--- src/rtl/wirelog_pkg.sv ---
// ----------------------------------------------------------------------------
// wirelog_pkg
//   Shared helpers for the wire/lamp logic stages. The lamp bank uses them now,
//   and the output-pulse stage will use them later.
//   clog2   : ceiling log2, usable in localparam expressions
//   sat_add : adds an increment to a value and clamps the result at the
//             all-ones value of the given width (width <= 32)
// ----------------------------------------------------------------------------
package wirelog_pkg;

   function automatic int clog2(input int n);
      int result;
      result = 0;
      while ((1 << result) < n) begin
         result = result + 1;
      end
      return result;
   endfunction

   // The sum is formed one bit wider than either operand, so it cannot wrap
   // before it is compared against the limit.
   function automatic logic [31:0] sat_add(input logic [31:0] value,
                                           input logic [31:0] increment,
                                           input int          width);
      logic [32:0] sum;
      logic [32:0] limit;
      sum   = {1'b0, value} + {1'b0, increment};
      limit = (33'd1 << width) - 33'd1;
      if (sum > limit) begin
         return limit[31:0];
      end
      return sum[31:0];
   endfunction

endpackage

--- src/rtl/logic_lamp_bank_if.sv ---
// ----------------------------------------------------------------------------
// logic_lamp_bank_if
//   Groups the lamp bank's pulse inputs and its status outputs.
//   trig       : one-cycle wire pulses, bit [i*WIRE_COUNT+j] = wire j hits lamp i
//   hold       : freezes the lamp state and drops pulses that arrive meanwhile
//   lamp       : registered lamp states, which feed the gate input vector
//   changed    : one-cycle pulse when any lamp changed on this edge
//   stable     : no lamp change for at least SETTLE cycles
//   toggle_cnt : saturating count of lamp changes
//   master = pulse source / observer, slave = lamp bank
// ----------------------------------------------------------------------------
interface logic_lamp_bank_if #(
   parameter int LAMP_COUNT = 2,
   parameter int WIRE_COUNT = 2,
   parameter int CNT_WIDTH  = 8
);
   logic [LAMP_COUNT*WIRE_COUNT-1:0] trig;
   logic                             hold;
   logic [LAMP_COUNT-1:0]            lamp;
   logic                             changed;
   logic                             stable;
   logic [CNT_WIDTH-1:0]             toggle_cnt;

   modport master (output trig, hold,
                   input  lamp, changed, stable, toggle_cnt);

   modport slave  (input  trig, hold,
                   output lamp, changed, stable, toggle_cnt);
endinterface

--- src/rtl/logic_lamp_bank_lamp_cell.sv ---
// ----------------------------------------------------------------------------
// lamp_cell
//   Holds one lamp. The lamp flips when an odd number of its wires pulse in the
//   same cycle and hold is low.
//   clk, logic_reset : clock, synchronous active-high reset (loads INIT)
//   hits             : this lamp's WIRE_COUNT pulse lines
//   hold             : gates off the flip
//   state            : registered lamp value
//   flip             : combinational, 1 when the lamp changes on the next edge
// ----------------------------------------------------------------------------
module lamp_cell #(
   parameter int   WIRE_COUNT = 2,
   parameter logic INIT       = 1'b0
) (
   input  logic                  clk,
   input  logic                  logic_reset,
   input  logic [WIRE_COUNT-1:0] hits,
   input  logic                  hold,
   output logic                  state,
   output logic                  flip
);

   // Parity of the hits: two hits cancel, and three hits act as a single flip.
   assign flip = (^hits) & ~hold;

   // Lamp flop. Reset takes priority over any pulse in the same cycle.
   always_ff @(posedge clk) begin
      if (logic_reset) begin
         state <= INIT;
      end else begin
         state <= state ^ flip;
      end
   end

endmodule

--- src/rtl/logic_lamp_bank.sv ---
// ----------------------------------------------------------------------------
// logic_lamp_bank
//   Bank of LAMP_COUNT lamps that drives the parallel input of a multi-input
//   gate. It also reports when the lamps move (changed, toggle_cnt) and when
//   they have gone quiet (stable).
//   clk         : single clock, rising edge
//   logic_reset : synchronous active-high reset
//   bus         : logic_lamp_bank_if slave (trig/hold in; lamp, changed,
//                 stable and toggle_cnt out)
// ----------------------------------------------------------------------------
module logic_lamp_bank
   import wirelog_pkg::*;
#(
   parameter int                    LAMP_COUNT = 2,
   parameter int                    WIRE_COUNT = 2,
   parameter logic [LAMP_COUNT-1:0] INIT       = '0,
   parameter int                    SETTLE     = 4,
   parameter int                    CNT_WIDTH  = 8
) (
   input  logic              clk,
   input  logic              logic_reset,
   logic_lamp_bank_if.slave  bus
);

   localparam int POP_W = clog2(LAMP_COUNT) + 1;
   localparam int Q_W   = clog2(SETTLE + 1);

   logic [LAMP_COUNT-1:0] lamp_state;
   logic [LAMP_COUNT-1:0] flip;
   logic [POP_W-1:0]      flip_count;
   logic [Q_W-1:0]        quiet_q;
   logic [Q_W-1:0]        quiet_next;
   logic [CNT_WIDTH-1:0]  cnt_q;
   logic                  changed_q;
   logic                  stable_q;

   // One cell per lamp. Each cell sees only its own slice of the wire vector.
   for (genvar i = 0; i < LAMP_COUNT; i++) begin : g_cell
      lamp_cell #(
         .WIRE_COUNT (WIRE_COUNT),
         .INIT       (INIT[i])
      ) u_cell (
         .clk         (clk),
         .logic_reset (logic_reset),
         .hits        (bus.trig[i*WIRE_COUNT +: WIRE_COUNT]),
         .hold        (bus.hold),
         .state       (lamp_state[i]),
         .flip        (flip[i])
      );
   end

   // Number of lamps that flip on this edge. When several lamps flip together,
   // each one adds to the toggle count.
   always_comb begin
      flip_count = '0;
      for (int i = 0; i < LAMP_COUNT; i++) begin
         flip_count = flip_count + POP_W'(flip[i]);
      end
   end

   // The quiet counter restarts on any flip and saturates at SETTLE. stable is
   // derived from the next value so that it lines up with the lamp update.
   always_comb begin
      quiet_next = quiet_q;
      if (|flip) begin
         quiet_next = '0;
      end else if (quiet_q != Q_W'(SETTLE)) begin
         quiet_next = quiet_q + 1'b1;
      end
   end

   // Status registers. hold only masks the flips, so these keep running and
   // held idle cycles still count toward stable.
   always_ff @(posedge clk) begin
      if (logic_reset) begin
         cnt_q     <= '0;
         changed_q <= 1'b0;
         stable_q  <= 1'b0;
         quiet_q   <= '0;
      end else begin
         cnt_q     <= CNT_WIDTH'(sat_add(32'(cnt_q), 32'(flip_count), CNT_WIDTH));
         changed_q <= |flip;
         stable_q  <= (quiet_next == Q_W'(SETTLE));
         quiet_q   <= quiet_next;
      end
   end

   assign bus.lamp       = lamp_state;
   assign bus.changed    = changed_q;
   assign bus.stable     = stable_q;
   assign bus.toggle_cnt = cnt_q;

endmodule

--- src/flat_wrapper.sv ---
// flat-port wrapper written by rule: the top's interface ports become plain ports
module logic_lamp_bank_flat import wirelog_pkg::*;
#(
   parameter int                    LAMP_COUNT = 2,
   parameter int                    WIRE_COUNT = 2,
   parameter logic [LAMP_COUNT-1:0] INIT       = '0,
   parameter int                    SETTLE     = 4,
   parameter int                    CNT_WIDTH  = 8
)
  (clk, logic_reset, bus_trig, bus_hold, bus_lamp, bus_changed, bus_stable, bus_toggle_cnt);
  logic_lamp_bank_if #(.LAMP_COUNT(LAMP_COUNT), .WIRE_COUNT(WIRE_COUNT), .CNT_WIDTH(CNT_WIDTH)) bus_i ();
  input  logic clk;
  input  logic logic_reset;
  input wire logic [$bits(bus_i.trig)-1:0] bus_trig;
  input wire logic [$bits(bus_i.hold)-1:0] bus_hold;
  output wire logic [$bits(bus_i.lamp)-1:0] bus_lamp;
  output wire logic [$bits(bus_i.changed)-1:0] bus_changed;
  output wire logic [$bits(bus_i.stable)-1:0] bus_stable;
  output wire logic [$bits(bus_i.toggle_cnt)-1:0] bus_toggle_cnt;
  assign bus_i.trig = bus_trig;
  assign bus_i.hold = bus_hold;
  assign bus_lamp = bus_i.lamp;
  assign bus_changed = bus_i.changed;
  assign bus_stable = bus_i.stable;
  assign bus_toggle_cnt = bus_i.toggle_cnt;
  logic_lamp_bank #(.LAMP_COUNT(LAMP_COUNT), .WIRE_COUNT(WIRE_COUNT), .INIT(INIT), .SETTLE(SETTLE), .CNT_WIDTH(CNT_WIDTH)) u_core (.clk(clk), .logic_reset(logic_reset), .bus(bus_i));
endmodule
--- config.mk ---
export PLATFORM = ihp-sg13g2
export DESIGN_NAME = logic_lamp_bank_flat
export DESIGN_NICKNAME = d
export VERILOG_FILES = /design/src/rtl/wirelog_pkg.sv /design/src/rtl/logic_lamp_bank_if.sv /design/src/rtl/logic_lamp_bank_lamp_cell.sv /design/src/rtl/logic_lamp_bank.sv /design/src/flat_wrapper.sv
export SDC_FILE = /design/constraint.sdc
export NUM_CORES = 1
export LEC_CHECK = 0
export BUFFER_PORTS_ARGS = -buffer_cell sg13g2_buf_2
export CORE_AREA = 30 30 93 96
export CTS_CLUSTER_SIZE = 7
export DETAILED_ROUTE_END_ITERATION = 12
export DIE_AREA = 0 0 123 126
export HOLD_SLACK_MARGIN = 0.15
export SLEW_MARGIN = 40
export SYNTH_ARGS = -nofsm -noshare
export SYNTH_HDL_FRONTEND = slang
export SYNTH_HIERARCHICAL = 1
export SYNTH_SLANG_ARGS = --single-unit
--- constraint.sdc ---
create_clock -name clk -period 1 [get_ports clk]
set_input_delay 0.2 -clock clk [delete_from_list [all_inputs] [get_ports clk]]
set_output_delay 0.2 -clock clk [all_outputs]
set_load 0.01 [all_outputs]
* After elaboration in Yosys (flattened, before gate mapping) *
Cells that the tools add are included.

cells by class
  bitwise logic cells = 5
  reductions and logical operators = 3
  multiplexer cells = 6
  $lt $le $gt $ge = 1
  add/subtract/negate cells = 3
  equal/unequal tests = 2

operator list
  operator                                                                          count
  8-bit two-way mux                                                                 2
  8-bit by 2-bit adder with 9-bit output                                            1
  9-bit by 8-bit greater-than comparator with 1-bit output (second input constant)  1
  3-bit two-way mux                                                                 2
  2-bit parity                                                                      2
  3-bit by 1-bit adder with 3-bit output (second input constant)                    1
  3-bit == test (second input constant)                                             1
  3-bit != test (second input constant)                                             1
  1-bit by 1-bit adder with 2-bit output                                            1
  1-bit bitwise AND                                                                 2
  1-bit two-way mux                                                                 2
  2-bit OR reduction                                                                1
  1-bit bitwise XOR                                                                 2
  1-bit inverter                                                                    1

word-level totals
  word-level logic and storage cells = 26
  register bits = 15
  output and inout bits = 12
  bits of input ports = 7

* Longest topological paths before layout *
Gate-level depths: netlist (run 1).

  depth in word-level cells = 8
  mapped depth = 6
  mapped depth without buffers = 6

* Modules after synthesis *
The synthesis (run 1) kept the hierarchy.

by module, submodules not included
  module           times used  sequential area each (sq um)  cells an instance  area each (sq um)
  logic_lamp_bank  1           636.9                         68                 1155.8
  lamp_cell        2           49.0                          7                  116.1

* Worst setup path after synthesis (run 1) *
OpenSTA, ideal clock, no wires.

  path type = input-to-reg
  start point = input bus_trig[3]
  end point = register u_core.cnt_q[4], in the netlist u_core/bus.toggle_cnt[4]
  setup time = 0.139 ns
  buffers on the path = 0
  data required time = 0.861 ns
  stages on the path = 6
  arrival = 0.946 ns
  slack = -0.084 ns
  path through = xnor2_1 > nor2_2 > nor2_1 > nor3_2 > nand3_1 > a221oi_1

on the way
  word-level cells in the longest chain between the ends = 8

ends and longest elaborated chain
  what                                                      line                             source
  start: declaration                                        flat_wrapper.sv:14               input wire logic [$bits(bus_i.trig)-1:0] bus_trig;
  2-bit parity (*)                                          logic_lamp_bank_lamp_cell.sv:24  assign flip = (^hits) & ~hold;
  1-bit bitwise AND (*)                                     logic_lamp_bank_lamp_cell.sv:24
  via u_core.flip[1]                                        logic_lamp_bank.sv:29            logic [LAMP_COUNT-1:0] flip;
  1-bit by 1-bit adder with 2-bit output (*)                logic_lamp_bank.sv:57            flip_count = flip_count + POP_W'(flip[i]);
  8-bit by 2-bit adder with 9-bit output (*)                wirelog_pkg.sv:27                sum = {1'b0, value} + {1'b0, increment};
  9-bit by 8-bit greater-than comparator with 1-bit output  wirelog_pkg.sv:29                if (sum > limit) begin
  1-bit two-way mux                                         wirelog_pkg.sv:29
  1-bit two-way mux                                         logic_lamp_bank.sv:75            if (logic_reset) begin
  8-bit two-way mux (*)                                     wirelog_pkg.sv:32                return sum[31:0];
  end signal: assignment                                    logic_lamp_bank.sv:81            cnt_q <= CNT_WIDTH'(sat_add(32'(cnt_q), 32'(flip_count), CNT_WIDTH));
  end: declaration                                          logic_lamp_bank.sv:33            logic [CNT_WIDTH-1:0] cnt_q;

Mark *: on every way through the listed nets, which the timed path passes. The rest lies on a longest branch. The select of a mux whose other input is x is not followed.
A chain may end at the register's enable or synchronous reset.

* Worst setup path after layout (run 1) *
  start point = input bus_trig[3]
  end point = register u_core.cnt_q[3], in the netlist u_core/bus.toggle_cnt[3]

Same word-level chain as after synthesis.

==> flow_summary.ini, run 1 <==
[final_layout]
drive_above_1_share_pct = 24.2
design_area_um2 = 1770
antenna_cells = 0
final_cell_mix = buf_2 (26), dfrbpq_1 (15), tiehi (15), nor2_1 (11), a21oi_1 (10)
layout_commonest_cell = buf_2
final_cell_count_no_fill = 128
n_fill_cell = 262
fin_nets = 136
area_growth_syn_to_layout_pct = 27.6

[placement]
placed_area_um2 = 1720
portBuffers = 18
gp_congestion = 0.506
hpwl_um = 2030
place_ws_ns = -0.115
dp_cells = 122

[clock_network]
numClockSinks = 15
clkLatencyLatePin_ns = 0.18
cts_hold_buf = 0
cts_buffers = 5
cts_resized = 0
cts_buffer_depth = 2
root_buffer = buf_2
cts.clk_slew.worst_paths_ns = 0.05
htree_levels = 2
cts_tree = done
cts_setup_buffers = 0

[worst_setup_path]
worstPathMaxFanout = 7
endpoint_kind = register
crit_required_ns = 1.05
slowest_delay_ns = 0.15
crit_chain = buf_2, xnor2_1, nor2_2, a21oi_2, nor3_2, buf_2, a21oi_1, nor3_1
worst_path_max_delay_cell = buf_2
crit_arrival_ns = 0.98
critical_path.most_common_cell = buf_2
critPathLaunchType = input pin
path_buf_inv = 2
timing.setup.critical_path_class = in -> reg
cp_top_family = simple AND/OR/NAND/NOR gates

[global_routing]
grt_pass1_vias = 674
overflow = 0
antenna_found_initial = 0
grt_pass1_wl_um = 4030
grt_max_degree = 9
gr-usage-all-layers_pct = 2.44

[timing]
fmax_mhz = 1080
hold_violations = 0
rsz0062_at_grt = false
clock_skew_ns = 0.00389
timing.final.ws_setup_ns = 0.0700
worst_pin_slew_ns = 0.153
slew_headroom_pct = 93.9
setup_viol = 0
whs_ns = 0.180
period_needed_ns = 0.930
slew_violations = 0
drv_fanout = 0
finalCritPeriodShare_pct = 93.0

[detailed_routing]
vias = 633
drtAntennaViolNets = 0
wl_per_cell_um = 19.2
drt_iter0_markers = 19
firstDrtPassIters = 4
drc_errors = 0
wirelength_um = 2460
vias_per_cell = 4.95

[worst_hold_path]
hp-class = in -> reg

[pwr]
ir_drop_mv = 4.38
powerDensity_nw_per_um2 = 692
power.leakage_nw = 144

[yosys]
synth_compound_area_share_pct = 9.28
syn-instance-count = 82
ys_types = 24
synth_area_um2 = 1390
yosysWarningCount = 6
synth-seq-area-share_pct = 52.9
synth.area.mux_share_pct = 2.61
yosys.area_share.simple_pct = 25.6
syn_area_per_cell_um2 = 16.9
synth-xor-area-share_pct = 6.27
ys_ff_latch = 15
synth_comb_area_leader = simple AND/OR/NAND/NOR gates

[floorplan]
dieArea_um2 = 15500
initial_core_util_pct = 34.6
coreArea_um2 = 4010
die_h_um = 126
die_w_um = 123
ioPinCount = 19
rows = 17
taps = 0

[outcome]
outcome = finished, final reports clean

[flow_run]
maxCapViolCount = 0
[kinds of logic after synthesis]
kind of cell / after synthesis
other: 3
buffers and inverters: 4
DFF: 15
muxes: 2
xor gates and xnor gates: 6
and+or+nand+nor: 39
AOI/OAI and AO/OA: 13
[layer usage]
layer	vias to the layer above	GRT usage [%]	wire length (um)
Metal1	365	-	-
Metal4	0	0	15
Metal2	264	5.92	1410
Metal5	-	0	0
Metal3	4	4.07	1030
[synthesized netlist by cell type]
library cell,n,area [um^2]
dfrbpq_1,15,735
nor2_1,12,87.1
a21oi_1,10,90.7
nor2b_1,6,54.4
nor3_1,4,36.3
xnor2_1,4,58.1
inv_1,3,16.3
nand2_1,3,21.8
tiehi,3,21.8
and3_1,2,25.4
mux2_1,2,36.3
nand2b_1,2,18.1
nand3_1,2,18.1
nand4_1,2,21.8
nor2_2,2,21.8
xor2_1,2,29.0
a21oi_2,1,14.5
a221oi_1,1,14.5
and2_1,1,9.07
and4_1,1,14.5
buf_1,1,7.26
nor3_2,1,16.3
nor4_1,1,10.9
o21ai_1,1,9.07
[area by class of cell]
| class | instances | area [um^2] | share of cell area (%) |
|---|---|---|---|
| Clock buffer | 5 | 45.4 | 2.56 |
| Clock inverter | 1 | 5.44 | 0.307 |
| Inverter | 3 | 16.3 | 0.922 |
| Multi-Input combinational cell | 60 | 611 | 34.5 |
| Sequential cell | 15 | 735 | 41.5 |
| Tie cell | 15 | 109 | 6.15 |
| Timing Repair Buffer | 29 | 249 | 14.0 |
[flip-flops by register name, indices dropped and copies added (netlist names)]
register	flops
u_core/g_cell.u_cell/state	2
u_core/bus.toggle_cnt	8
u_core/bus.changed	1
u_core/bus.stable	1
u_core/quiet_q	3
[per-stage QoR]
stage	utilization [%]	total power, W	TNS (ns)
floorplan	-	0.000955	-0.219
global placement	42.9	0.00100	-0.456
detailed placement	42.9	0.00100	-0.665
CTS	44.2	0.00124	0
global route	44.2	0.00128	0
finish	44.2	0.00123	0
[report_power, final]
group	internal (W)	switching (W)
logic	0.0000610	0.0000643
registers	0.000849	0.0000167
clock network	0.000102	0.000133
[final timing paths]
| check | end | from | slack (ns) | cells past startpoint |
|---|---|---|---|---|
| min reg2reg | u_core/quiet_q[0]$_SDFF_PP0_ | u_core/quiet_q[0]$_SDFF_PP0_ | 0.31 | 1 |
| min | u_core/bus.changed$_SDFF_PP0_ | logic_reset | 0.18 | 2 |
| max reg2reg | u_core/bus.toggle_cnt[3]$_SDFF_PP0_ | u_core/bus.toggle_cnt[0]$_SDFF_PP0_ | 0.08 | 5 |
| max | u_core/bus.toggle_cnt[3]$_SDFF_PP0_ | bus_trig[3] | 0.07 | 8 |
Power figures use the tool's default switching activity.
==> run 2, diff against run 1 <==
Settings changed: HOLD_SLACK_MARGIN 0.15 to 0.02, PLACE_DENSITY set to 0.57.
==> run 2 against run 1 <==
Against the previous run: critical path type unchanged; largest cell class unchanged; global-route usage rose by 0.12 points; routed wire length rose by 11%; core utilization rose by 0.86 points; critical path depth did not move; combinational power rose by 4%; clock power rose by 2%; first-iteration DRC count rose by 140%; via count rose by 8.5%; worst setup slack got worse by 0.037 ns; maximum frequency fell by 3.8%; count of clock-buffer cells in the layout did not move; sequential cell count did not move.
==> flow_summary.ini, run 2 (same netlist as run 1, synthesis figures left out) <==
[final_layout]
drive_above_1_share_pct = 22.6
largest_reg_flops = 8
area_growth_syn_to_layout_pct = 30.1
final_cell_mix = buf_2 (25), dfrbpq_1 (15), tiehi (15), buf_1 (14), nor2_1 (11)
layout_commonest_cell = buf_2
antenna_cells = 0
fin_nets = 141

[pwr]
p_int_w = 0.00101
powerDensity_nw_per_um2 = 684
power.share.sequential_pct = 70.1
finalPower_w = 0.00123
clkPwrFrac_pct = 19.4
power.leakage_nw = 143
ir_drop_mv = 4.44
swShare_pct = 18.0
p_comb_share_pct = 10.5
switching_power_w = 0.000222

[placement]
portBuffers = 18
place_ws_ns = -0.145
hpwl_um = 2180
gp_congestion = 0.490

[timing]
drv_fanout = 0
setup_viol = 0
timing.final.ws_setup_ns = 0.0331
fmax_mhz = 1030
finalCritPeriodShare_pct = 96.7
period_needed_ns = 0.967
clock_skew_ns = 0.00321
slew_violations = 0
slew_headroom_pct = 94.1
tns_ns = 0
worst_pin_slew_ns = 0.148
hold_violations = 0

[detailed_routing]
vias_per_cell = 5.17
firstDrtPassIters = 4
drt_iter0_markers = 45
wl_per_cell_um = 20.6
wirelength_um = 2740
drtAntennaViolNets = 0
drc_errors = 0
vias = 687

[outcome]
outcome = finished, final reports clean

[floorplan]
coreArea_um2 = 4010
ioPinCount = 19
die_w_um = 123
initial_core_util_pct = 34.6
rows = 17
dieArea_um2 = 15500
taps = 0
die_h_um = 126

[worst_setup_path]
worstPathMaxFanout = 4
crit_arrival_ns = 1.01
timing.setup.critical_path_class = in -> reg
endpoint_kind = register
critPathLaunchType = input pin
crit_required_ns = 1.04

[clock_network]
numClockSinks = 15
root_buffer = buf_2
htree_levels = 2
cts_tree = done
clkLatencyLatePin_ns = 0.18
cts_buffers = 5
cts.clk_slew.worst_paths_ns = 0.05
cts_buffer_depth = 2

[global_routing]
antenna_found_initial = 0
grt_max_degree = 9
grt_pass1_vias = 679
gr-usage-all-layers_pct = 2.56
grt_pass1_wl_um = 4210
overflow = 0

[flow_run]
maxCapViolCount = 0

[worst_hold_path]
hp-class = in -> reg
run 2: cell types whose count changed in the layout (fill, tap and decap cells not counted), sizes merged:
| cell | previous run | this run |
|---|---|---|
| buf | 34 | 39 |
run 2: final timing paths:
path | slack, ns | from | to | cells after the start
worst max-delay path | 0.03 | bus_trig[2] | u_core/bus.toggle_cnt[4]$_SDFF_PP0_ | 8
worst min register to register | 0.32 | u_core/quiet_q[0]$_SDFF_PP0_ | u_core/quiet_q[0]$_SDFF_PP0_ | 1
worst min-delay path | 0.18 | logic_reset | u_core/bus.toggle_cnt[7]$_SDFF_PP0_ | 2
worst max register to register | 0.06 | u_core/bus.toggle_cnt[0]$_SDFF_PP0_ | u_core/bus.toggle_cnt[4]$_SDFF_PP0_ | 5
run 2: cell type report:
class	instances	area (um^2)
clock inverter	1	5.44
tie	15	109
multi-input combinational	60	611
clock buffer	5	45.4
inverter	3	16.3
fill	258	2200
sequential	15	735
timing repair buffer	34	283
run 2: power groups by stage:
stage               clock, W  combinational, W  sequential, W
floorplan                  0         0.0000744       0.000880
global placement           0          0.000126       0.000876
detailed placement         0          0.000128       0.000878
CTS                 0.000251          0.000129       0.000866
global route        0.000277          0.000146       0.000867
finish              0.000239          0.000130       0.000866
run 2: per-layer routing:
layer / share of wire, % / routed length, um / vias to the layer above / global-route usage (%)
Metal1: - / - / 378 / -
Metal5: 0 / 0 / - / 0
Metal3: 37 / 1020 / 9 / 3.60
Metal2: 61 / 1680 / 300 / 7.11
Metal4: 1.6 / 44 / 0 / 0
run 2: critical path, stage by stage:
cell and delay [ns]:
buf_2 0.06, xnor2_1 0.10, nor2_2 0.10, a21oi_2 0.10, nor3_2 0.13, buf_1 0.11, nand3_1 0.07, a221oi_1 0.14
run 2: what timing repair did:
item	CTS	global route
resized for setup	0	0
endpoints found under the hold margin	0	0
endpoints found under the setup margin	0	1
setup buffers	0	3
hold buffers	0	0
run 2: through the flow:
step / utilization (%) / cell area [um^2] / cells / hold slack (ns)
finish: 45.0 / 1810 / 133 / 0.183
detailed placement: 43.2 / 1730 / 124 / 0.307
floorplan: - / 1480 / 94 / 0.276
CTS: 44.5 / 1780 / 130 / 0.174
global route: 45.0 / 1810 / 133 / 0.166
global placement: 43.2 / 1730 / 124 / 0.293
==> run 3, diff against run 2 <==
==> constraint.sdc (replaced) <==
create_clock -name clk -period 1 [get_ports clk]
set_input_delay 0.1 -clock clk [delete_from_list [all_inputs] [get_ports clk]]
set_output_delay 0.1 -clock clk [all_outputs]
set_load 0.01 [all_outputs]
==> run 3 against run 2 <==
Against the previous run: worst hold slack worse by 0.099 ns; critical path type is now reg -> reg; sequential cell count is the same; largest cell class unchanged; global-route usage is 0.064 points higher; critical path depth down 3; total power shrank 1.0%.
==> flow_summary.ini, run 3 (same netlist as run 1, synthesis figures left out) <==
[global_routing]
top_usage_layer = Metal2
gr-usage-all-layers_pct = 2.63
overflow = 0
metal3_usage_pct = 3.78
grt_max_degree = 9
metal2_usage_pct = 7.17
antenna_found_initial = 0
grt_pass1_wl_um = 4320
grt_pass1_vias = 666
metal4_usage_pct = 0

[detailed_routing]
wirelength_um = 2630
drtAntennaViolNets = 0
drc_errors = 0
vias_per_cell = 4.82
firstDrtPassIters = 4
drt_iter0_markers = 28
vias = 626
wl_per_cell_um = 20.2

[pwr]
finalPower_w = 0.00122
swShare_pct = 17.2
clkPwrFrac_pct = 18.8
switching_power_w = 0.000210
p_int_w = 0.00101
power.leakage_nw = 143
p_comb_share_pct = 10.4
power.share.sequential_pct = 70.8
powerDensity_nw_per_um2 = 687
ir_drop_mv = 3.58

[floorplan]
ioPinCount = 19
die_h_um = 126
die_w_um = 123
coreArea_um2 = 4010
dieArea_um2 = 15500
initial_core_util_pct = 34.6
rows = 17
taps = 0

[clock_network]
numClockSinks = 15
cts_hold_buf = 0
htree_levels = 2
cts_buffer_depth = 2
cts_resized = 0
cts_setup_buffers = 0
root_buffer = buf_2
clkLatencyLatePin_ns = 0.18
cts_buffers = 5
cts.clk_slew.worst_paths_ns = 0.05
cts_tree = done

[worst_setup_path]
crit_required_ns = 1.05
slowest_delay_ns = 0.23
path_buf_inv = 1
worst_path_max_delay_cell = dfrbpq_1
cp_top_family = simple AND/OR/NAND/NOR gates
timing.setup.critical_path_class = reg -> reg
worstPathMaxFanout = 5
endpoint_kind = register
crit_arrival_ns = 0.95
critPathLaunchType = register
crit_chain = nor2_1, nor3_2, buf_1, a21oi_1, nor3_1

[placement]
placed_area_um2 = 1730
portBuffers = 18
gp_congestion = 0.489
hpwl_um = 2180

[final_layout]
fin_nets = 138
layout_commonest_cell = buf_2
largest_reg_flops = 8
drive_above_1_share_pct = 21.5
final_cell_mix = buf_2 (24), dfrbpq_1 (15), tiehi (15), buf_1 (12), nor2_1 (12)
design_area_um2 = 1780
antenna_cells = 0
area_growth_syn_to_layout_pct = 28.1

[timing]
worst_pin_slew_ns = 0.134
slew_headroom_pct = 94.7
drv_fanout = 0
slew_violations = 0
setup_viol = 0
period_needed_ns = 0.900
fmax_mhz = 1110
rsz0062_at_grt = false
finalCritPeriodShare_pct = 90.0
hold_violations = 0
clock_skew_ns = 0.00571

[outcome]
outcome = finished, final reports clean

[flow_run]
maxCapViolCount = 0

[worst_hold_path]
hp-class = in -> reg
run 3: cell types whose count changed in the layout (fill, tap and decap cells not counted), sizes merged:
cell  delta
buf      -3
run 3: through the flow:
stage                     cells  setup TNS, ns  utilization [%]  hold WS, ns  worst slack, ns
final                       130              0             44.3       0.0842            0.100
after CTS                   130              0             44.3       0.0744           0.0980
after floorplan              94              0                -        0.257           0.0156
after detailed placement    124        -0.0142             43.1        0.270         -0.00770
after global placement      124              0             43.1        0.268           0.0225
after global routing        130              0             44.3       0.0625          0.00494
run 3: metal layers:
layer,up-vias,wire [um]
Metal5,-,0
Metal1,370,-
Metal4,0,21
Metal3,4,947
Metal2,252,1660
run 3: worst paths after layout:
kind         cells past startpoint                             endpoint                                start  slack [ns]
max reg2reg                      5  u_core/bus.toggle_cnt[3]$_SDFF_PP0_  u_core/bus.toggle_cnt[0]$_SDFF_PP0_         0.1
min                              2        u_core/bus.changed$_SDFF_PP0_                          logic_reset        0.08
max                              5  u_core/bus.toggle_cnt[3]$_SDFF_PP0_  u_core/bus.toggle_cnt[0]$_SDFF_PP0_         0.1
min reg2reg                      1         u_core/quiet_q[0]$_SDFF_PP0_         u_core/quiet_q[0]$_SDFF_PP0_        0.32
run 3: layout make-up:
cell class / instances / area [um^2]
clock buffers: 5 / 45.4
clock inverters: 1 / 5.44
fillers: 267 / 2230
inverters: 3 / 16.3
multi-input cells: 60 / 608
flip-flops and latches: 15 / 735
tie cells: 15 / 109
repair buffers: 31 / 259
run 3: power by group through the flow:
stage                     clock, W  sequential (W)  combinational, W
after floorplan                  0        0.000879         0.0000730
after global placement           0        0.000875          0.000126
after detailed placement         0        0.000877          0.000128
after CTS                 0.000244        0.000865          0.000128
after global routing      0.000272        0.000867          0.000145
final                     0.000230        0.000865          0.000127
